### src/rtl/game_pkg.sv
// Shared codes for the battle screen: keys, pages, player opcodes, directions.
// Also holds the helper that packs {page, substage} into the state byte.
package game_pkg;

  localparam logic [3:0] KEY_NONE  = 4'd0;
  localparam logic [3:0] KEY_W     = 4'd1;
  localparam logic [3:0] KEY_D     = 4'd2;
  localparam logic [3:0] KEY_S     = 4'd3;
  localparam logic [3:0] KEY_A     = 4'd4;
  localparam logic [3:0] KEY_SPACE = 4'd5;

  typedef enum logic [3:0] {
    PG_MENU   = 4'd1,
    PG_DODGE  = 4'd9,
    PG_ATTACK = 4'd10,
    PG_ACTION = 4'd11
  } page_e;

  typedef enum logic [3:0] {
    OP_NONE = 4'd0,
    OP_HPY  = 4'd1,
    OP_DPY  = 4'd2,
    OP_IDG  = 4'd3,
    OP_SDG  = 4'd4,
    OP_MOV  = 4'd5,
    OP_SHP  = 4'd6
  } opcode_e;

  typedef enum logic [7:0] {
    DIR_UP    = 8'd0,
    DIR_LEFT  = 8'd1,
    DIR_DOWN  = 8'd2,
    DIR_RIGHT = 8'd3
  } dir_e;

  function automatic logic [7:0] pack_state(input logic [3:0] page, input logic [3:0] sub);
    return {page, sub};
  endfunction

endpackage

### src/rtl/battle_controller_if.sv
// Battle controller bus: keyboard/engine inputs and state/HP/event outputs.
// master = controller side, slave = keyboard decoder / engine / renderer side.
interface battle_controller_if #(parameter int HP_W = 8);
  logic [3:0]      keyboard;
  logic            is_death;
  logic            atk_pass;
  logic [HP_W-1:0] dmg_mon;
  logic [7:0]      state;
  logic [15:0]     player_instruction;
  logic            is_move;
  logic [HP_W-1:0] mon_hp;
  logic            win;
  logic            lose;

  modport master (
    input  keyboard, is_death, atk_pass, dmg_mon,
    output state, player_instruction, is_move, mon_hp, win, lose
  );

  modport slave (
    output keyboard, is_death, atk_pass, dmg_mon,
    input  state, player_instruction, is_move, mon_hp, win, lose
  );
endinterface

### src/rtl/battle_controller_key_edge.sv
// Registers the key code and flags a one-cycle event when a new nonzero key appears.
// Latency 1 cycle from keyboard to key_evt; no backpressure.
module key_edge
  import game_pkg::*;
(
  input  logic       clk,
  input  logic       rst_n,
  input  logic [3:0] keyboard,
  output logic       key_evt,
  output logic [3:0] key_code
);

  logic [3:0] key_q;
  logic [3:0] key_prev;

  always_ff @(posedge clk or negedge rst_n) begin
    if (!rst_n) begin
      key_q    <= KEY_NONE;
      key_prev <= KEY_NONE;
    end else begin
      key_q    <= keyboard;
      key_prev <= key_q;
    end
  end

  assign key_evt  = (key_q != key_prev) && (key_q != KEY_NONE);
  assign key_code = key_q;

endmodule

### src/rtl/battle_controller.sv
// Battle screen sequencer: MENU -> DODGE (timed) -> ACTION menu -> ATTACK, with HP and win/lose.
// All outputs registered, one cycle after the qualifying event; no backpressure.
module battle_controller
  import game_pkg::*;
#(
  parameter int HP_W         = 8,
  parameter int MON_HP_MAX   = 100,
  parameter int DODGE_CYCLES = 1000,
  parameter int N_ACTIONS    = 4,
  parameter int CNT_W        = 16
) (
  input logic                 clk,
  input logic                 rst_n,
  battle_controller_if.master bus
);

  localparam logic [CNT_W-1:0] TMR_RELOAD = CNT_W'(DODGE_CYCLES - 1);
  localparam logic [3:0]       LAST_IDX   = 4'(N_ACTIONS - 1);
  localparam logic [HP_W:0]    HP_SAT     = {1'b0, {HP_W{1'b1}}};
  localparam logic [HP_W:0]    KILL_HP    = (HP_W+1)'(MON_HP_MAX);

  page_e           page_q, page_d;
  logic [3:0]      sub_q, sub_d;
  logic [15:0]     pi_q, pi_d;
  logic            move_q, move_d;
  logic [HP_W-1:0] hp_q, hp_d;
  logic            win_q, win_d;
  logic            lose_q, lose_d;
  logic [CNT_W-1:0] timer_q, timer_d;

  logic       key_evt;
  logic [3:0] key_code;
  logic       mv_vld;
  dir_e       mv_dir;
  logic [HP_W:0] sum_raw, sum_sat;

  key_edge u_key_edge (
    .clk      (clk),
    .rst_n    (rst_n),
    .keyboard (bus.keyboard),
    .key_evt  (key_evt),
    .key_code (key_code)
  );

  // Movement follows the held key level, not its edge.
  always_comb begin
    mv_vld = 1'b1;
    mv_dir = DIR_UP;
    case (key_code)
      KEY_W:   mv_dir = DIR_UP;
      KEY_A:   mv_dir = DIR_LEFT;
      KEY_S:   mv_dir = DIR_DOWN;
      KEY_D:   mv_dir = DIR_RIGHT;
      default: mv_vld = 1'b0;
    endcase
  end

  assign sum_raw = {1'b0, hp_q} + {1'b0, bus.dmg_mon};
  assign sum_sat = (sum_raw > HP_SAT) ? HP_SAT : sum_raw;

  always_ff @(posedge clk or negedge rst_n) begin
    if (!rst_n) begin
      page_q  <= PG_MENU;
      sub_q   <= 4'd0;
      pi_q    <= 16'd0;
      move_q  <= 1'b0;
      hp_q    <= '0;
      win_q   <= 1'b0;
      lose_q  <= 1'b0;
      timer_q <= '0;
    end else begin
      page_q  <= page_d;
      sub_q   <= sub_d;
      pi_q    <= pi_d;
      move_q  <= move_d;
      hp_q    <= hp_d;
      win_q   <= win_d;
      lose_q  <= lose_d;
      timer_q <= timer_d;
    end
  end

  always_comb begin
    page_d  = page_q;
    sub_d   = sub_q;
    pi_d    = pi_q;
    move_d  = 1'b0;
    hp_d    = hp_q;
    win_d   = 1'b0;
    lose_d  = 1'b0;
    timer_d = timer_q;
    case (page_q)
      PG_MENU: begin
        if (key_evt && key_code == KEY_SPACE) begin
          page_d  = PG_DODGE;
          sub_d   = 4'd0;
          hp_d    = '0;
          timer_d = TMR_RELOAD;
        end
      end
      PG_DODGE: begin
        // Death outranks both timer expiry and movement.
        if (bus.is_death) begin
          page_d = PG_MENU;
          sub_d  = 4'd0;
          lose_d = 1'b1;
        end else if (timer_q == '0) begin
          page_d = PG_ACTION;
          sub_d  = 4'd0;
        end else begin
          timer_d = timer_q - 1'b1;
          if (mv_vld) begin
            move_d = 1'b1;
            pi_d   = {OP_MOV, mv_dir, 4'b0000};
          end
        end
      end
      PG_ACTION: begin
        if (key_evt) begin
          case (key_code)
            KEY_W: sub_d = (sub_q == 4'd0) ? LAST_IDX : sub_q - 4'd1;
            KEY_S: sub_d = (sub_q == LAST_IDX) ? 4'd0 : sub_q + 4'd1;
            KEY_SPACE: begin
              sub_d = 4'd0;
              if (sub_q == 4'd0) begin
                page_d = PG_ATTACK;
              end else begin
                page_d  = PG_DODGE;
                timer_d = TMR_RELOAD;
              end
            end
            default: ;
          endcase
        end
      end
      PG_ATTACK: begin
        if (bus.atk_pass) begin
          hp_d  = sum_sat[HP_W-1:0];
          sub_d = 4'd0;
          if (sum_sat >= KILL_HP) begin
            page_d = PG_MENU;
            win_d  = 1'b1;
          end else begin
            page_d  = PG_DODGE;
            timer_d = TMR_RELOAD;
          end
        end
      end
      default: begin
        page_d = PG_MENU;
        sub_d  = 4'd0;
      end
    endcase
  end

  assign bus.state              = pack_state(page_q, sub_q);
  assign bus.player_instruction = pi_q;
  assign bus.is_move            = move_q;
  assign bus.mon_hp             = hp_q;
  assign bus.win                = win_q;
  assign bus.lose               = lose_q;

endmodule

### src/flat_wrapper.sv
// flat-port wrapper written by rule: the top's interface ports become plain ports
module battle_controller_flat import game_pkg::*;
#(
  parameter int HP_W         = 8,
  parameter int MON_HP_MAX   = 100,
  parameter int DODGE_CYCLES = 1000,
  parameter int N_ACTIONS    = 4,
  parameter int CNT_W        = 16
)
  (clk, rst_n, bus_keyboard, bus_is_death, bus_atk_pass, bus_dmg_mon, bus_state, bus_player_instruction, bus_is_move, bus_mon_hp, bus_win, bus_lose);
  battle_controller_if #(.HP_W(HP_W)) bus_i ();
  input logic clk;
  input logic rst_n;
  input wire logic [$bits(bus_i.keyboard)-1:0] bus_keyboard;
  input wire logic [$bits(bus_i.is_death)-1:0] bus_is_death;
  input wire logic [$bits(bus_i.atk_pass)-1:0] bus_atk_pass;
  input wire logic [$bits(bus_i.dmg_mon)-1:0] bus_dmg_mon;
  output wire logic [$bits(bus_i.state)-1:0] bus_state;
  output wire logic [$bits(bus_i.player_instruction)-1:0] bus_player_instruction;
  output wire logic [$bits(bus_i.is_move)-1:0] bus_is_move;
  output wire logic [$bits(bus_i.mon_hp)-1:0] bus_mon_hp;
  output wire logic [$bits(bus_i.win)-1:0] bus_win;
  output wire logic [$bits(bus_i.lose)-1:0] bus_lose;
  assign bus_i.keyboard = bus_keyboard;
  assign bus_i.is_death = bus_is_death;
  assign bus_i.atk_pass = bus_atk_pass;
  assign bus_i.dmg_mon = bus_dmg_mon;
  assign bus_state = bus_i.state;
  assign bus_player_instruction = bus_i.player_instruction;
  assign bus_is_move = bus_i.is_move;
  assign bus_mon_hp = bus_i.mon_hp;
  assign bus_win = bus_i.win;
  assign bus_lose = bus_i.lose;
  battle_controller #(.HP_W(HP_W), .MON_HP_MAX(MON_HP_MAX), .DODGE_CYCLES(DODGE_CYCLES), .N_ACTIONS(N_ACTIONS), .CNT_W(CNT_W)) u_core (.clk(clk), .rst_n(rst_n), .bus(bus_i));
endmodule
### config.mk
export PLATFORM = ihp-sg13g2
export DESIGN_NAME = battle_controller_flat
export DESIGN_NICKNAME = d
export VERILOG_FILES = /design/src/rtl/game_pkg.sv /design/src/rtl/battle_controller_if.sv /design/src/rtl/battle_controller_key_edge.sv /design/src/rtl/battle_controller.sv /design/src/flat_wrapper.sv
export SDC_FILE = /design/constraint.sdc
export NUM_CORES = 1
export LEC_CHECK = 0
export ABC_AREA = 1
export BUFFER_PORTS_ARGS = -buffer_cell sg13g2_buf_2
export CORE_ASPECT_RATIO = 2
export CORE_UTILIZATION = 57
export DETAILED_ROUTE_END_ITERATION = 16
export PLACE_DENSITY = 0.94
export SYNTH_ARGS = -nofsm -noshare
export SYNTH_HDL_FRONTEND = slang
export SYNTH_HIERARCHICAL = 1
export SYNTH_SLANG_ARGS = --single-unit
export TNS_END_PERCENT = 10
### constraint.sdc
create_clock -name clk -period 3.9 [get_ports clk]
set_input_delay 0.78 -clock clk [delete_from_list [all_inputs] [get_ports clk]]
set_output_delay 0.78 -clock clk [all_outputs]
set_load 0.01 [all_outputs]
### ihp-sg13g2_excerpts/config.mk
# Some lines of ihp-sg13g2/config.mk
# A value set with ?= is a default, which the design's own settings replace.
export DONT_USE_CELLS += \
sg13g2_lgcp_1 \
sg13g2_sighold \
sg13g2_slgcp_1 \
sg13g2_dfrbp_2
export CORE_MARGIN ?= 17.5
export PLACE_DENSITY ?= 0.65
export MIN_ROUTING_LAYER    ?= Metal2
export MAX_ROUTING_LAYER    ?= Metal5
### ihp-sg13g2_excerpts/tech.lef
# Some lines of ihp-sg13g2/lef/sg13g2_tech.lef
LAYER Metal1
  TYPE ROUTING ;
  DIRECTION HORIZONTAL ;
  PITCH 0.42 ;
  WIDTH 0.16 ;
END Metal1
LAYER Metal2
  TYPE ROUTING ;
  DIRECTION VERTICAL ;
  PITCH 0.48 ;
  WIDTH 0.20 ;
END Metal2
LAYER Metal3
  TYPE ROUTING ;
  DIRECTION HORIZONTAL ;
  PITCH 0.42 ;
  WIDTH 0.20 ;
END Metal3
LAYER Metal4
  TYPE ROUTING ;
  DIRECTION VERTICAL ;
  PITCH 0.48 ;
  WIDTH 0.20 ;
END Metal4
LAYER Metal5
  TYPE ROUTING ;
  DIRECTION HORIZONTAL ;
  PITCH 0.42 ;
  WIDTH 0.20 ;
END Metal5
# Some lines of ihp-sg13g2/lef/sg13g2_stdcell.lef
SITE CoreSite
  CLASS CORE ;
  SIZE 0.48 BY 3.78 ;
END CoreSite
### ihp-sg13g2_excerpts/setRC.tcl
# Some lines of ihp-sg13g2/setRC.tcl
# kohm/um and pF/um, for estimates until the routed wires are extracted.
set_layer_rc -layer Metal2 -resistance 2.53519E-03 -capacitance 1.69121E-04
set_layer_rc -layer Metal3 -resistance 1.54329E-03 -capacitance 1.82832E-04
set_layer_rc -layer Metal4 -resistance 6.31424E-04 -capacitance 1.66454E-04
set_layer_rc -layer Metal5 -resistance 6.84051E-04 -capacitance 8.57431E-05
set_wire_rc -signal -resistance 2.07259E-03 -capacitance 1.73072E-04
set_wire_rc -clock -resistance 2.48603E-03 -capacitance 1.44812E-04
### ihp-sg13g2_excerpts/cells.lib
/* Excerpt of the cell library that the flow read, with its values unchanged. Cells: for some kinds
   of gate, the type with the most total area after synthesis of the first run. Some cells of the
   worst setup path after layout of the first run are included. Delay tables are given for some arcs
   of that path. Other cells, attributes and tables are omitted. */
/* ihp-sg13g2/lib/sg13g2_stdcell_typ_1p20V_25C.lib */
library (sg13g2_stdcell_typ_1p20V_25C) {
  delay_model : table_lookup;
  capacitive_load_unit (1,pf);
  leakage_power_unit : "1pW";
  time_unit : "1ns";
  voltage_unit : "1V";
  input_threshold_pct_fall : 50;
  input_threshold_pct_rise : 50;
  nom_temperature : 25;
  nom_voltage : 1.2;
  output_threshold_pct_fall : 50;
  output_threshold_pct_rise : 50;
  slew_lower_threshold_pct_fall : 20;
  slew_lower_threshold_pct_rise : 20;
  slew_upper_threshold_pct_fall : 80;
  slew_upper_threshold_pct_rise : 80;
  operating_conditions (sg13g2_stdcell_typ_1p20V_25C) {
    process : 1;
    temperature : 25;
    voltage : 1.2;
  }
  lu_table_template (TIMING_DELAY_7x7ds1) {
    variable_1 : input_net_transition;
    variable_2 : total_output_net_capacitance;
  }
  cell (sg13g2_a21oi_1) {
    area : 9.072;
    cell_leakage_power : 114.477;
    pin (Y) {
      direction : "output";
      function : "!((A1*A2)+B1)";
    }
    pin (A1) {
      direction : "input";
      capacitance : 0.00301392;
    }
    pin (A2) {
      direction : "input";
      capacitance : 0.00304949;
    }
    pin (B1) {
      direction : "input";
      capacitance : 0.00287829;
    }
  }
  cell (sg13g2_buf_2) {
    area : 9.072;
    pin (X) {
      direction : "output";
      function : "A";
      timing () {
        related_pin : "A";
        timing_sense : positive_unate;
        timing_type : combinational;
        cell_rise (TIMING_DELAY_7x7ds1) {
          index_1 ("0.0186, 0.0966, 0.174, 0.3294, 0.6408, 1.263, 2.5074");
          index_2 ("0.001, 0.0468, 0.078, 0.1296, 0.216, 0.36, 0.6");
          values ( \
            "0.0560683, 0.126202, 0.169967, 0.241918, 0.362315, 0.562233, 0.895548", \
            "0.0935084, 0.164723, 0.20844, 0.280341, 0.400506, 0.601202, 0.934418", \
            "0.117733, 0.190429, 0.234213, 0.306203, 0.42641, 0.626761, 0.960431", \
            "0.152792, 0.229717, 0.272788, 0.344359, 0.46425, 0.664215, 0.997503", \
            "0.200937, 0.287749, 0.330368, 0.401223, 0.520785, 0.719891, 1.05289", \
            "0.26609, 0.368462, 0.411913, 0.48229, 0.601108, 0.800279, 1.13212", \
            "0.354724, 0.48041, 0.528316, 0.600564, 0.719995, 0.917843, 1.24889" \
          );
        }
      }
    }
    pin (A) {
      direction : "input";
      capacitance : 0.00261926;
    }
  }
  cell (sg13g2_dfrbpq_1) {
    area : 48.9888;
    cell_leakage_power : 510.516;
    pin (Q) {
      direction : "output";
      function : "IQ";
    }
    pin (CLK) {
      direction : "input";
      capacitance : 0.00276968;
    }
    pin (D) {
      direction : "input";
      capacitance : 0.00141962;
    }
    pin (RESET_B) {
      direction : "input";
      capacitance : 0.00508666;
    }
    ff (IQ,IQN) {
      clear : "RESET_B'";
      clocked_on : "CLK";
      next_state : "D";
    }
  }
  cell (sg13g2_inv_1) {
    area : 5.4432;
    cell_leakage_power : 63.0032;
    pin (Y) {
      direction : "output";
      function : "!(A)";
    }
    pin (A) {
      direction : "input";
      capacitance : 0.00286745;
    }
  }
  cell (sg13g2_nand2_1) {
    area : 7.2576;
    cell_leakage_power : 81.2456;
    pin (Y) {
      direction : "output";
      function : "!(A*B)";
      timing () {
        related_pin : "A";
        timing_sense : negative_unate;
        timing_type : combinational;
        cell_rise (TIMING_DELAY_7x7ds1) {
          index_1 ("0.0186, 0.0966, 0.174, 0.3294, 0.6408, 1.263, 2.5074");
          index_2 ("0.001, 0.0234, 0.039, 0.0648, 0.108, 0.18, 0.3");
          values ( \
            "0.022718, 0.0868603, 0.130096, 0.20142, 0.320847, 0.520133, 0.85146", \
            "0.0437056, 0.129513, 0.174291, 0.246105, 0.365471, 0.565524, 0.89649", \
            "0.0541793, 0.163308, 0.213434, 0.287968, 0.407899, 0.606988, 0.938816", \
            "0.0673349, 0.215685, 0.278617, 0.36541, 0.493274, 0.695091, 1.0268", \
            "0.0822709, 0.29173, 0.37664, 0.49014, 0.644312, 0.865312, 1.20561", \
            "0.0964593, 0.388683, 0.511224, 0.665425, 0.871485, 1.1448, 1.53076", \
            "0.10454, 0.507495, 0.681373, 0.905076, 1.19194, 1.56387, 2.05647" \
          );
        }
      }
    }
    pin (A) {
      direction : "input";
      capacitance : 0.00288593;
    }
    pin (B) {
      direction : "input";
      capacitance : 0.00297812;
    }
  }
  cell (sg13g2_o21ai_1) {
    area : 9.072;
    pin (Y) {
      direction : "output";
      function : "!((A1+A2)*B1)";
      timing () {
        related_pin : "A1";
        timing_sense : negative_unate;
        timing_type : combinational;
        cell_rise (TIMING_DELAY_7x7ds1) {
          index_1 ("0.0186, 0.0966, 0.174, 0.3294, 0.6408, 1.263, 2.5074");
          index_2 ("0.001, 0.0234, 0.039, 0.0648, 0.108, 0.18, 0.3");
          values ( \
            "0.0668415, 0.223627, 0.330984, 0.508018, 0.804765, 1.29807, 2.12143", \
            "0.0953483, 0.256032, 0.363672, 0.540956, 0.837477, 1.33134, 2.15476", \
            "0.113884, 0.283765, 0.391799, 0.569293, 0.86581, 1.36012, 2.18272", \
            "0.14018, 0.334521, 0.447091, 0.626565, 0.923634, 1.41808, 2.24234", \
            "0.177062, 0.419033, 0.545726, 0.737104, 1.04045, 1.5361, 2.35958", \
            "0.230108, 0.545586, 0.69841, 0.92049, 1.25197, 1.76604, 2.59242", \
            "0.311662, 0.729801, 0.929623, 1.20332, 1.59581, 2.17108, 3.04503" \
          );
        }
      }
    }
    pin (A1) {
      direction : "input";
      capacitance : 0.00337155;
    }
    pin (A2) {
      direction : "input";
      capacitance : 0.0033406;
    }
    pin (B1) {
      direction : "input";
      capacitance : 0.00320963;
    }
  }
}
# ---- Yosys cells after proc, flatten, opt, wreduce, memory -nomap -nowiden
# Cells that the tools add are included.
dict set report totals {
  regBits 52
  input_bits 16
  output_inout_bits 35
  elab_cells 94
}
dict set report classes {
  n_addsub 4
  n_lt_le_gt_ge 2
  eq_ne 21
  n_mux 42
  bitwise 2
  reduce_logical 13
}
# operator n
set ops {}
lappend ops {{$mux 16} 8}
lappend ops {{$pmux 16 s4} 1}
lappend ops {{$mux 4} 14}
lappend ops {{$pmux 4 s4} 2}
lappend ops {{$logic_not 16->1} 1}
lappend ops {{$mux 8} 2}
lappend ops {{$pmux 8 s2} 1}
lappend ops {{$sub 16x1->16 const B} 1}
lappend ops {{$eq 4x2->1 const B} 3}
lappend ops {{$eq 4x4->1 const B} 3}
lappend ops {{$pmux 4 s3} 1}
lappend ops {{$mux 1} 10}
lappend ops {{$ne 2x2->1 const B} 5}
lappend ops {{$reduce_and 5->1} 2}
lappend ops {{$add 8x8->9} 1}
lappend ops {{$ge 9x7->1 const B} 1}
lappend ops {{$gt 9x8->1 const B} 1}
lappend ops {{$mux 9} 1}
lappend ops {{$reduce_and 9->1} 1}
lappend ops {{$eq 4x1->1 const B} 2}
lappend ops {{$eq 4x3->1 const B} 2}
lappend ops {{$reduce_bool 4->1} 2}
lappend ops {{$ne 2x1->1 const B} 3}
lappend ops {{$pmux 2 s3} 1}
lappend ops {{13 further kinds} 15}

# ---- Logic depth before layout (Yosys ltp)
# Gate-level depths: netlist of the first run.
dict set report depth {
  ltp_word 7
  mapped_depth 20
  ltp_nobuf 19
}

# ---- By module
# The synthesis of the first run kept the hierarchy.
# mod instances cells_per_inst area_per_inst_um2 seq_area_each_um2
set modules_own_cells {}
lappend modules_own_cells {battle_controller 1 334 4312.8 1812.6}
lappend modules_own_cells {key_edge 1 18 499.0 391.9}

# ---- Least setup slack after synthesis of the first run
# Ideal clock, no wire load.
dict set report synth_path {
  path_type {input to register}
  from {input bus_dmg_mon[1]}
  to {register u_core.timer_q[6]}
  setup_time_ns 0.119
  t_arrival_ns 2.077
  required_time_ns 3.781
  slack_ns 1.704
  path_stages 16
  n_path_buf 1
  cell_sequence {nor2_1 > o21ai_1 > nand2_1 > nand2_1 > nand2_1 > nand2_1 > o21ai_1 > nand2b_1 > nand3_1 > a21oi_1 > nand3_1 > nand2_2 > nand2_2 > buf_8 > nand2_2 > nand2_1}
}
dict set report synth_via {
  elab_chain_cells 6
}
# element line
set synth_lines {}
lappend synth_lines {{from (decl)} flat_wrapper.sv:17} ;# input wire logic [$bits(bus_i.dmg_mon)-1:0] bus_dmg_mon;
lappend synth_lines {{$add 8x8->9 *} battle_controller.sv:58} ;# assign sum_raw = {1'b0, hp_q} + {1'b0, bus.dmg_mon};
lappend synth_lines {{$gt 9x8->1} battle_controller.sv:59} ;# assign sum_sat = (sum_raw > HP_SAT) ? HP_SAT : sum_raw;
lappend synth_lines {{$mux 9 *} battle_controller.sv:59}
lappend synth_lines {{$ge 9x7->1 *} battle_controller.sv:140} ;# if (sum_sat >= KILL_HP) begin
lappend synth_lines {{$ne 2x2->1 (no source line) *} -}
lappend synth_lines {{$reduce_and 9->1 (no source line) *} -}
lappend synth_lines {{to (signal assigned)} battle_controller.sv:79} ;# timer_q <= timer_d;
lappend synth_lines {{to (decl)} battle_controller.sv:29} ;# logic [CNT_W-1:0] timer_q, timer_d;
# Every way passes the cells marked *; elsewhere a longest branch is shown, timed or not.
# A chain may end at the register's enable or synchronous reset.

# ---- Final worst setup path of the first run
dict set report layout_path {
  from {input bus_dmg_mon[0]}
  to {register u_core.timer_q[5]}
}
# The elaborated chain is that of the path after synthesis.

# ---- Use of the excerpt's cells after synthesis of the first run
# lib_cell n area_um2
set synth_cells_by_type {}
lappend synth_cells_by_type {dfrbpq_1 45 2204.5}
lappend synth_cells_by_type {nand2_1 72 522.5}
lappend synth_cells_by_type {inv_1 46 250.4}
lappend synth_cells_by_type {a21oi_1 24 217.7}
lappend synth_cells_by_type {o21ai_1 19 172.4}
lappend synth_cells_by_type {buf_2 2 18.1}
lappend synth_cells_by_type {{types not in the excerpt (20)} 144 1426.0}
lappend synth_cells_by_type {{all cells} 352 4811.7}

# ---- Worst setup path after layout of the first run, arc by arc
# Extracted parasitics: loads include the wires, and delays are computed at the effective capacitance, not at the whole load.
dict set report layout_path_start {
  path_type {input to register}
  input_arrival_ns 0.7800
}
# lib_cell arc edges wire_delay_in_ns input_slew_ns output_load_pF arc_delay_ns out_arrival_ns
set layout_arcs {}
lappend layout_arcs {buf_2 {A -> X} {rise -> rise} 0.0000 0.0000 0.0075 0.0570 0.8371}
lappend layout_arcs {nand2_1 {A -> Y} {rise -> fall} 0.0000 0.0259 0.0141 0.0882 0.9253}
lappend layout_arcs {o21ai_1 {A1 -> Y} {fall -> rise} 0.0001 0.0935 0.0112 0.1669 1.0923}
lappend layout_arcs {nand2_1 {A -> Y} {rise -> fall} 0.0001 0.1430 0.0045 0.0801 1.1725}
lappend layout_arcs {nand2_1 {A -> Y} {fall -> rise} 0.0000 0.0577 0.0141 0.0769 1.2494}
lappend layout_arcs {nand2_1 {A -> Y} {rise -> fall} 0.0002 0.0712 0.0066 0.0719 1.3215}
lappend layout_arcs {nand2_1 {A -> Y} {fall -> rise} 0.0001 0.0607 0.0151 0.0817 1.4033}
lappend layout_arcs {nand3_1 {A -> Y} {rise -> fall} 0.0001 0.0757 0.0103 0.1226 1.5260}
lappend layout_arcs {nand2_1 {A -> Y} {fall -> rise} 0.0001 0.1197 0.0063 0.0686 1.5947}
lappend layout_arcs {nand2_2 {A -> Y} {rise -> fall} 0.0000 0.0527 0.0122 0.0638 1.6585}
lappend layout_arcs {nand2_2 {A -> Y} {fall -> rise} 0.0002 0.0519 0.0168 0.0546 1.7132}
lappend layout_arcs {nand2_2 {A -> Y} {rise -> fall} 0.0003 0.0480 0.0310 0.1066 1.8201}
lappend layout_arcs {o21ai_1 {B1 -> Y} {fall -> rise} 0.0001 0.1078 0.0104 0.0941 1.9143}
lappend layout_arcs {nand2_1 {B -> Y} {rise -> fall} 0.0002 0.1393 0.0082 0.1045 2.0190}
lappend layout_arcs {nand3_1 {A -> Y} {fall -> rise} 0.0000 0.0690 0.0117 0.0772 2.0962}
lappend layout_arcs {nand2_2 {A -> Y} {rise -> fall} 0.0001 0.0758 0.0285 0.1123 2.2086}
lappend layout_arcs {nand2_2 {A -> Y} {fall -> rise} 0.0004 0.1012 0.0314 0.1000 2.3090}
lappend layout_arcs {buf_1 {A -> X} {rise -> rise} 0.0006 0.0860 0.0371 0.1826 2.4923}
lappend layout_arcs {buf_1 {A -> X} {rise -> rise} 0.0006 0.1566 0.0365 0.2025 2.6954}
lappend layout_arcs {nand2_1 {A -> Y} {rise -> fall} 0.0001 0.1546 0.0034 0.0765 2.7720}
lappend layout_arcs {nand2_1 {A -> Y} {fall -> rise} 0.0000 0.0548 0.0028 0.0383 2.8104}
dict set report layout_capture {
  t_arrival_ns 2.8104
  required_time_ns 4.0143
  slack_ns 1.2040
}

==> results of run 1 <==
## cell type report
class	count	area share [%]
clock buffer	9	2.45
sequential	45	41.4
tie	13	1.77
multi-input combinational	241	41.2
timing repair buffer	51	8.21
clock inverter	3	0.307
inverter	46	4.70
## through the flow
step	setup WS [ns]	cells	hold WS [ns]
after floorplan	1.70	364	0.221
after global placement	1.28	396	0.240
after detailed placement	1.09	396	0.240
after CTS	1.28	408	0.252
after global routing	1.02	408	0.270
final	1.20	408	0.250
## routing by layer
metal   up-vias  share of wire, %  GRT usage, %  routed length (µm)
Metal5        -                 0             0                   0
Metal4        0               6.3         0.468                 529
Metal3      101                36          9.27                3010
Metal2     1101                58          21.8                4910
Metal1     1237                 -             -                   -
## report_power, final
part | total (mW) | switching [mW] | internal [mW]
Clock | 0.189 | 0.101 | 0.0870
Sequential | 0.893 | 0.0736 | 0.819
Combinational | 0.700 | 0.443 | 0.258
## layout by cell type (no fill, tap or decap), drive strengths merged, types with 11 or more instances in the layout
master,n
tielo,13
nor2,28
dfrbpq,45
nand2,94
nor3,11
o21ai,19
a21oi,24
buf,60
nand3,28
inv,49
## flip-flops by register name, indices dropped and copies added (netlist names), 3 cells and up
register                       count
u_core/u_key_edge/key_prev         4
u_core/timer_q                    16
u_core/page_q                      3
u_core/u_key_edge/key_code         4
u_core/bus.mon_hp                  8
u_core/bus.player_instruction      3
u_core/sub_q                       4
## worst max-delay path: cells and delay by family
| kind | cells | cell delay, ns |
|---|---|---|
| buf+inv | 3 | 0.44 |
| simple gates | 16 | 1.32 |
| compound gates | 2 | 0.26 |
## cell families after synthesis
| group | count (synthesis) | synth area share, % |
|---|---|---|
| AO/OA/AOI/OAI | 52 | 10.4 |
| XOR/XNOR | 11 | 3.32 |
| AND/OR/NAND/NOR | 178 | 31.8 |
| buffers and inverters | 65 | 8.48 |
| flip-flops | 45 | 45.8 |
| other | 1 | 0.151 |
## worst min-delay path by stage
stage / endpoint / start / slack [ns] / cells after the start
finish: u_core/u_key_edge/key_prev[1] / u_core/u_key_edge/key_code[1] / 0.25 / 0
global route: u_core/u_key_edge/key_prev[1] / u_core/u_key_edge/key_code[1] / 0.27 / 0
CTS: u_core/u_key_edge/key_prev[1] / u_core/u_key_edge/key_code[1] / 0.25 / 0
detailed placement: u_core/u_key_edge/key_prev[1] / u_core/u_key_edge/key_code[1] / 0.24 / 0
global placement: u_core/u_key_edge/key_prev[1] / u_core/u_key_edge/key_code[1] / 0.24 / 0
floorplan: u_core/u_key_edge/key_prev[1] / u_core/u_key_edge/key_code[1] / 0.22 / 0
==> flow_summary.json, run 1 <==
{
  "grt_pass1_wl_um": 13600,
  "rrSetupSlack_ns": 1.57,
  "yosysTopAreaCellShare_pct": 45.8,
  "final_net_count": 423,
  "critical_path_class": "in -> reg",
  "relSlewSlack_pct": 80.6,
  "syn_area_um2": 4810,
  "htreeDepth": 3,
  "setup_viol_count_final": 0,
  "hold_buffers": 0,
  "core_area_um2": 8270,
  "grt_pass1_vias": 2291,
  "die_w_um": 100,
  "p_leak_nw": 212,
  "finalPower_mw": 1.78,
  "hp-class": "reg -> reg",
  "vias": 2439,
  "crit_top_cell": "nand2_1",
  "place.gp.congestion": 0.492,
  "yosysSeqAreaShare_pct": 45.8,
  "fin_area_um2": 5330,
  "avgSynthCellArea_um2": 13.7,
  "fp.dieH_um": 165,
  "critical_path.endpoint_type": "flop",
  "drt-total-wl_um": 8450,
  "hpwl_um": 6710,
  "startpoint_type": "input port",
  "yosys.area.top_type": "dfrbpq_1",
  "clock_sinks": 45,
  "ff_latch_area_um2": 2200,
  "slowest_delay_ns": 0.20,
  "placed_area_um2": 5180,
  "grt_max_degree": 9,
  "rsz0062_at_grt": "no",
  "cts_setup_buffers": 0,
  "worstPathCellList": "buf_2, nand2_1, o21ai_1, nand2_1, nand2_1, nand2_1, nand2_1, nand3_1, nand2_1, nand2_2, nand2_2, nand2_2, o21ai_1, nand2_1, nand3_1, nand2_2, nand2_2, buf_1, buf_1, nand2_1, nand2_1",
  "antenna_left": 0,
  "yosys-top-cells-area": "dfrbpq_1 46%, nand2_1 11%, nand3_1 5.3%, inv_1 5.2%, nand2_2 5.0%",
  "port_buffers": 37,
  "nWellTaps": 0,
  "ys_types": 26,
  "io_pins": 51,
  "die_area_um2": 16500,
  "synth_cells": 352,
  "clock-skew-final_ns": 0.00466,
  "rr_worst_depth": 20,
  "ctsResizeCount": 0,
  "crit_end": "u_core/timer_q[5]",
  "cts_buffers": 9,
  "fmax_mhz": 371,
  "status": "finished, final reports clean",
  "cts_buffer_depth": 2,
  "r2r_end": "u_core/timer_q[5]",
  "drive_above_1_share_pct": 19.6,
  "via_per_inst": 5.98,
  "avgRoutedWirePerCell_um": 20.7,
  "drcViolationCount": 0,
  "antenna_found_initial": 0,
  "fill_cells": 419,
  "clkLatencyLatePin_ns": 0.23,
  "synth_ff_type": "dfrbpq_1",
  "crit_arrival_ns": 2.81,
  "area_delta_synth_final_pct": 10.7,
  "period_needed_ns": 2.70,
  "cts_tree": "done",
  "antenna_cells": 0,
  "worst_slew_pin_slew_ns": 0.485,
  "crit_fanout": 7,
  "setup-tns-final_ns": 0,
  "grt.total_usage_pct": 7.53,
  "slowest_stage": "buf_1",
  "placementRows": 34,
  "yosys-top-cells-count": "72 x nand2_1, 46 x inv_1, 45 x dfrbpq_1, 28 x nand3_1, 24 x a21oi_1",
  "fin_crit_sh_pct": 69.1,
  "utilization_pct": 64.4,
  "clk_pin_slew_ns": 0.05,
  "ir_drop_v": 0.00307,
  "firstDrtPassIters": 4,
  "yosysWarnings": 5,
  "hold_violations": 0,
  "r2r_start": "u_core/bus.mon_hp[0]",
  "cp.required_ns": 4.01,
  "power.density_nw_per_um2": 335,
  "ys_seq_elements": 45,
  "root_buffer": "buf_4",
  "drt_iter0_drc": 222,
  "final-max-slew-violation-count": 0,
  "grt.overflow.total": 0,
  "startpoint": "bus_dmg_mon[0]",
  "drv_fanout": 0,
  "multi_input_area_um2": 2190,
  "yosysMostFrequentCell": "nand2_1",
  "initial_core_util_pct": 58.2,
  "drv_cap": 0
}
Power figures use the tool's default switching activity.
==> inputs of run 2 (changes only) <==
- CORE_UTILIZATION: 57 -> 51
- PLACE_DENSITY: 0.94 -> 0.9
- clock period: 3.9 -> 2.2 ns (I/O delays scaled with it)
==> flow_summary.json, run 2 (synthesized netlist as in run 1, its figures left out) <==
{
  "status": "finished, final reports clean",
  "antenna_left": 0,
  "drv_fanout": 0,
  "slowest_delay_ns": 0.18,
  "avgRoutedWirePerCell_um": 20.8,
  "placementRows": 35,
  "grt.total_usage_pct": 7.17,
  "ir_drop_v": 0.00518,
  "grt_pass1_vias": 2251,
  "p_leak_nw": 248,
  "fin_crit_sh_pct": 89.1,
  "final_common_cell": "nand2_1",
  "regMostFlops": "u_core/timer_q",
  "multi_input_area_um2": 2190,
  "grt.overflow.total": 0,
  "drive_above_1_share_pct": 20.2,
  "cts_tree": "done",
  "grt_pass1_wl_um": 13900,
  "r2r_end": "u_core/timer_q[14]",
  "drt_iter0_drc": 233,
  "worstPathCellList": "buf_2, nor2_1, o21ai_1, nand2_1, nand2_1, nand2_1, nand2_1, o21ai_1, nand2b_1, nand3_1, a21oi_1, nand3_1, nand2_2, buf_1, buf_4, nand3_1, nand2_1",
  "htreeDepth": 3,
  "startpoint": "bus_dmg_mon[1]",
  "crit_arrival_ns": 2.08,
  "layout_common_cells": "72 x nand2_1, 49 x inv_1, 45 x dfrbpq_1",
  "whs_path_depth": 0,
  "antenna_found_initial": 0,
  "drt-total-wl_um": 8560,
  "fin_area_um2": 5370,
  "die_area_um2": 17900,
  "clock-skew-final_ns": 0.00680,
  "worst_slew_pin_slew_ns": 0.297,
  "largest_reg_flops": 16,
  "rrSetupSlack_ns": 0.28,
  "fp.dieH_um": 172,
  "ff_latch_area_um2": 2200,
  "cts_setup_buffers": 0,
  "clock_sinks": 45,
  "rsz0062_at_grt": "no",
  "period_needed_ns": 1.96,
  "critical_path.endpoint_type": "flop",
  "r2r_start": "u_core/timer_q[0]",
  "critical_path_class": "in -> reg",
  "ctsResizeCount": 0,
  "final-max-slew-violation-count": 0,
  "relSlewSlack_pct": 88.1,
  "io_pins": 51,
  "place.gp.congestion": 0.527,
  "setup-tns-final_ns": 0,
  "finalPower_mw": 3.21,
  "min_to": "u_core/u_key_edge/key_prev[1]",
  "cts_buffers": 9,
  "die_w_um": 104,
  "crit_fanout": 8,
  "clkLatencyLatePin_ns": 0.23,
  "drcViolationCount": 0,
  "initial_core_util_pct": 53.4,
  "nWellTaps": 0,
  "drv_cap": 0,
  "clk_pin_slew_ns": 0.04,
  "cts_buffer_depth": 2,
  "fill_cells": 517,
  "setup_viol_count_final": 0,
  "root_buffer": "buf_4",
  "min_from": "u_core/u_key_edge/key_code[1]",
  "via_per_inst": 5.81,
  "area_delta_synth_final_pct": 11.7,
  "firstDrtPassIters": 4,
  "cp.required_ns": 2.32,
  "vias": 2387,
  "hp-class": "reg -> reg",
  "placed_area_um2": 5230,
  "rr_worst_depth": 20,
  "crit_top_cell": "nand2_1",
  "grt_max_degree": 9,
  "startpoint_type": "input port",
  "antenna_cells": 0,
  "slowest_stage": "nand3_1",
  "final_net_count": 426,
  "core_area_um2": 9020,
  "hpwl_um": 7020,
  "fmax_mhz": 510,
  "hold_violations": 0,
  "port_buffers": 37,
  "power.density_nw_per_um2": 598,
  "hold_buffers": 0
}
[run 2: cell types whose count changed in the layout (fill, tap and decap cells not counted), sizes merged]
cell / previous run / this run
buf: 60 / 63
[run 2: area by class of cell]
class / instances / area share [%]
multi-input combinational: 241 / 40.8
inverter: 46 / 4.66
tie: 13 / 1.76
sequential: 45 / 41.0
timing repair buffer: 54 / 9.02
clock buffer: 9 / 2.43
clock inverter: 3 / 0.304
[run 2: stage by stage]
step / std cells / setup slack [ns] / util [%] / hold WS (ns)
6_report: 411 / 0.240 / 59.6 / 0.259
5_1_grt: 411 / 0.0119 / 59.6 / 0.266
4_1_cts: 411 / 0.258 / 59.6 / 0.260
3_5_place_dp: 399 / 0.0181 / 57.9 / 0.248
3_3_place_gp: 399 / 0.0646 / 57.9 / 0.238
2_1_floorplan: 364 / 0.344 / - / 0.221
[run 2: worst max path at each step]
| stage | endpoint | slack (ns) |
|---|---|---|
| after CTS | u_core/timer_q[10] | 0.26 |
| after global routing | u_core/timer_q[2] | 0.01 |
| final | u_core/timer_q[6] | 0.24 |
| after floorplan | u_core/timer_q[6] | 0.34 |
| after detailed placement | u_core/timer_q[10] | 0.02 |
| after global placement | u_core/timer_q[10] | 0.06 |
[run 2: power by group]
| part | switching, mW | internal (mW) |
|---|---|---|
| logic | 0.786 | 0.512 |
| clock network | 0.178 | 0.154 |
| registers | 0.130 | 1.45 |
[run 2: critical path: cells and delay by family]
family | cells | cell delay [ns]
buf+inv | 3 | 0.30
simple gates | 11 | 0.93
compound gates | 3 | 0.42
[run 2: layer usage]
layer | up-vias | routed length (µm) | global-route usage (%)
Metal3 | 95 | 3080 | 8.40
Metal2 | 1037 | 5000 | 22.1
Metal4 | 0 | 478 | 0.167
Metal5 | - | 0 | 0
Metal1 | 1255 | - | -
==> inputs of run 3 (changes only) <==
- ABC_AREA: 1 -> default
- CORE_UTILIZATION: 51 -> 52
==> flow_summary.json, run 3 <==
{
  "status": "finished, final reports clean",
  "drt-total-wl_um": 10400,
  "root_buffer": "buf_4",
  "placementRows": 36,
  "die_w_um": 105,
  "drv_fanout": 0,
  "worst_slew_pin_slew_ns": 0.436,
  "period_needed_ns": 1.97,
  "critical_path_class": "reg -> reg",
  "synth_cells": 360,
  "grt.overflow.total": 0,
  "antenna_cells": 0,
  "drive_above_1_share_pct": 13.2,
  "place.gp.congestion": 0.487,
  "synth-compound-area-share_pct": 20.1,
  "cts_buffers": 9,
  "crit_fanout": 8,
  "yosys-top-cells-count": "45 x dfrbpq_1, 45 x o21ai_1, 28 x inv_1, 28 x nor2_1, 24 x a21oi_1",
  "placed_area_um2": 5540,
  "nWellTaps": 0,
  "ys_seq_elements": 45,
  "setup-tns-final_ns": 0,
  "hold_violations": 0,
  "p_leak_nw": 265,
  "synth_comb_area_leader": "simple AND/OR/NAND/NOR gates",
  "synth-simple-area-share_pct": 25.4,
  "final_net_count": 433,
  "crit_arrival_ns": 2.06,
  "grt.total_usage_pct": 8.00,
  "antenna_left": 0,
  "ctsResizeCount": 0,
  "relSlewSlack_pct": 82.6,
  "utilization_pct": 59.7,
  "worstPathCellList": "buf_1, xor2_1, nor4_1, nor2_1, nand2_1, a21oi_2, nor2b_1, and2_1, nand4_1, buf_1, a221oi_1",
  "yosys.area.top_type": "dfrbpq_1",
  "yosysWarnings": 5,
  "fmax_mhz": 508,
  "firstDrtPassIters": 4,
  "largest_reg_flops": 16,
  "hold_buffers": 0,
  "crit_top_cell": "buf_1",
  "startpoint_type": "flop",
  "via_per_inst": 6.71,
  "fin_area_um2": 5690,
  "cts_buffer_depth": 2,
  "avgRoutedWirePerCell_um": 25.0,
  "synthMuxAreaShare_pct": 1.05,
  "cts_tree": "done",
  "ir_drop_v": 0.00748,
  "area_delta_synth_final_pct": 10.1,
  "critical_path_buf_inv_count": 2,
  "slowest_delay_ns": 0.23,
  "htreeDepth": 3,
  "critical_path.endpoint_type": "flop",
  "rsz0062_at_grt": "no",
  "yosysSeqAreaShare_pct": 42.7,
  "clkLatencyLatePin_ns": 0.23,
  "setup_viol_count_final": 0,
  "io_pins": 51,
  "cts_setup_buffers": 0,
  "hpwl_um": 8250,
  "port_buffers": 37,
  "syn_area_um2": 5170,
  "drt_iter0_drc": 233,
  "yosysTopAreaCellShare_pct": 42.7,
  "regMostFlops": "u_core/timer_q",
  "clk_pin_slew_ns": 0.05,
  "synth_ff_type": "dfrbpq_1",
  "initial_core_util_pct": 54.2,
  "power.density_nw_per_um2": 523,
  "yosys-top-cells-area": "dfrbpq_1 43%, o21ai_1 7.9%, a21oi_1 4.2%, nor2_1 3.9%, nand2_1 3.2%",
  "drv_cap": 0,
  "clock_sinks": 45,
  "die_area_um2": 18600,
  "synth_xor_area_share_pct": 3.65,
  "clock-skew-final_ns": 0.00653,
  "avgSynthCellArea_um2": 14.4,
  "drcViolationCount": 0,
  "slowest_stage": "dfrbpq_1",
  "cp.required_ns": 2.29,
  "core_area_um2": 9540,
  "ys_types": 33,
  "vias": 2806,
  "final-max-slew-violation-count": 0,
  "antenna_found_initial": 0,
  "finalPower_mw": 2.98,
  "grt_max_degree": 9,
  "crit_family": "simple AND/OR/NAND/NOR gates",
  "layout_common_cells": "45 x o21ai_1, 45 x dfrbpq_1, 38 x buf_2",
  "grt_pass1_wl_um": 16400,
  "hp-class": "reg -> reg",
  "fp.dieH_um": 176,
  "grt_pass1_vias": 2599,
  "fin_crit_sh_pct": 89.5
}
==> run 3: changes by cell type in the layout (fill, tap and decap cells not counted), sizes merged, moves of 10 or more <==
cell | previous run | this run
a22oi | 2 | 12
inv | 49 | 31
nand2 | 94 | 23
nand3 | 28 | 14
nor3 | 11 | 22
nor4 | 0 | 13
o21ai | 19 | 45
==> run 3: metal layers <==
| metal | up-vias | global-route usage, % | wire length, µm |
|---|---|---|---|
| Metal3 | 126 | 9.27 | 3500 |
| Metal4 | 0 | 1.40 | 926 |
| Metal1 | 1399 | - | - |
| Metal5 | - | 0 | 0 |
| Metal2 | 1281 | 23.0 | 6000 |
==> run 3: power by group <==
| group | total [mW] | switching [mW] | internal [mW] |
|---|---|---|---|
| Combinational | 1.09 | 0.665 | 0.422 |
| Clock | 0.330 | 0.176 | 0.154 |
| Sequential | 1.56 | 0.160 | 1.40 |
| Total | 2.98 | 1.00 | 1.97 |
==> run 3: final cells by class <==
class	instances	area, µm²
flip-flops and latches	45	2200
clock buffers	9	131
inverters	28	152
multi-input cells	261	2600
tie cells	13	94.3
clock inverters	3	16.3
fillers	532	3840
repair buffers	59	497
==> run 3: worst reg2reg max path, stage by stage, from the launching register on <==
cell and delay, ns:
dfrbpq_1 0.23, buf_1 0.16, xor2_1 0.13, nor4_1 0.06, nor2_1 0.13, nand2_1 0.12, a21oi_2 0.11, nor2b_1 0.17
and2_1 0.15, nand4_1 0.19, buf_1 0.20, a221oi_1 0.18
==> run 3: final timing paths <==
check	startpoint	endpoint	slack (ns)	depth (start not counted)
hold reg to reg	u_core/u_key_edge/key_code[1]	u_core/u_key_edge/key_prev[1]	0.26	0
setup / recovery	u_core/u_key_edge/key_code[1]	u_core/timer_q[5]	0.23	11
min in group asynchronous	rst_n	u_core/timer_q[10]	0.42	1
hold / removal	u_core/u_key_edge/key_code[1]	u_core/u_key_edge/key_prev[1]	0.26	0
max in group asynchronous	rst_n	u_core/bus.mon_hp[0]	1.22	3
setup reg to reg	u_core/u_key_edge/key_code[1]	u_core/timer_q[5]	0.23	11
==> run 3: kinds of logic after synthesis <==
kind of cell / Yosys count
and+or+nand+nor: 143
AOI/OAI and AO/OA: 102
buffers and inverters: 53
DFF: 45
xor gates and xnor gates: 13
muxes: 3
other: 1
==> run 3: metrics by stage <==
step | cells | hold WS [ns] | setup WS, ns
final | 418 | 0.261 | 0.230
after global placement | 406 | 0.237 | 0.175
after floorplan | 372 | 0.250 | 0.533
after detailed placement | 406 | 0.250 | 0.0914
after global routing | 418 | 0.266 | 0.0842
after CTS | 418 | 0.259 | 0.258
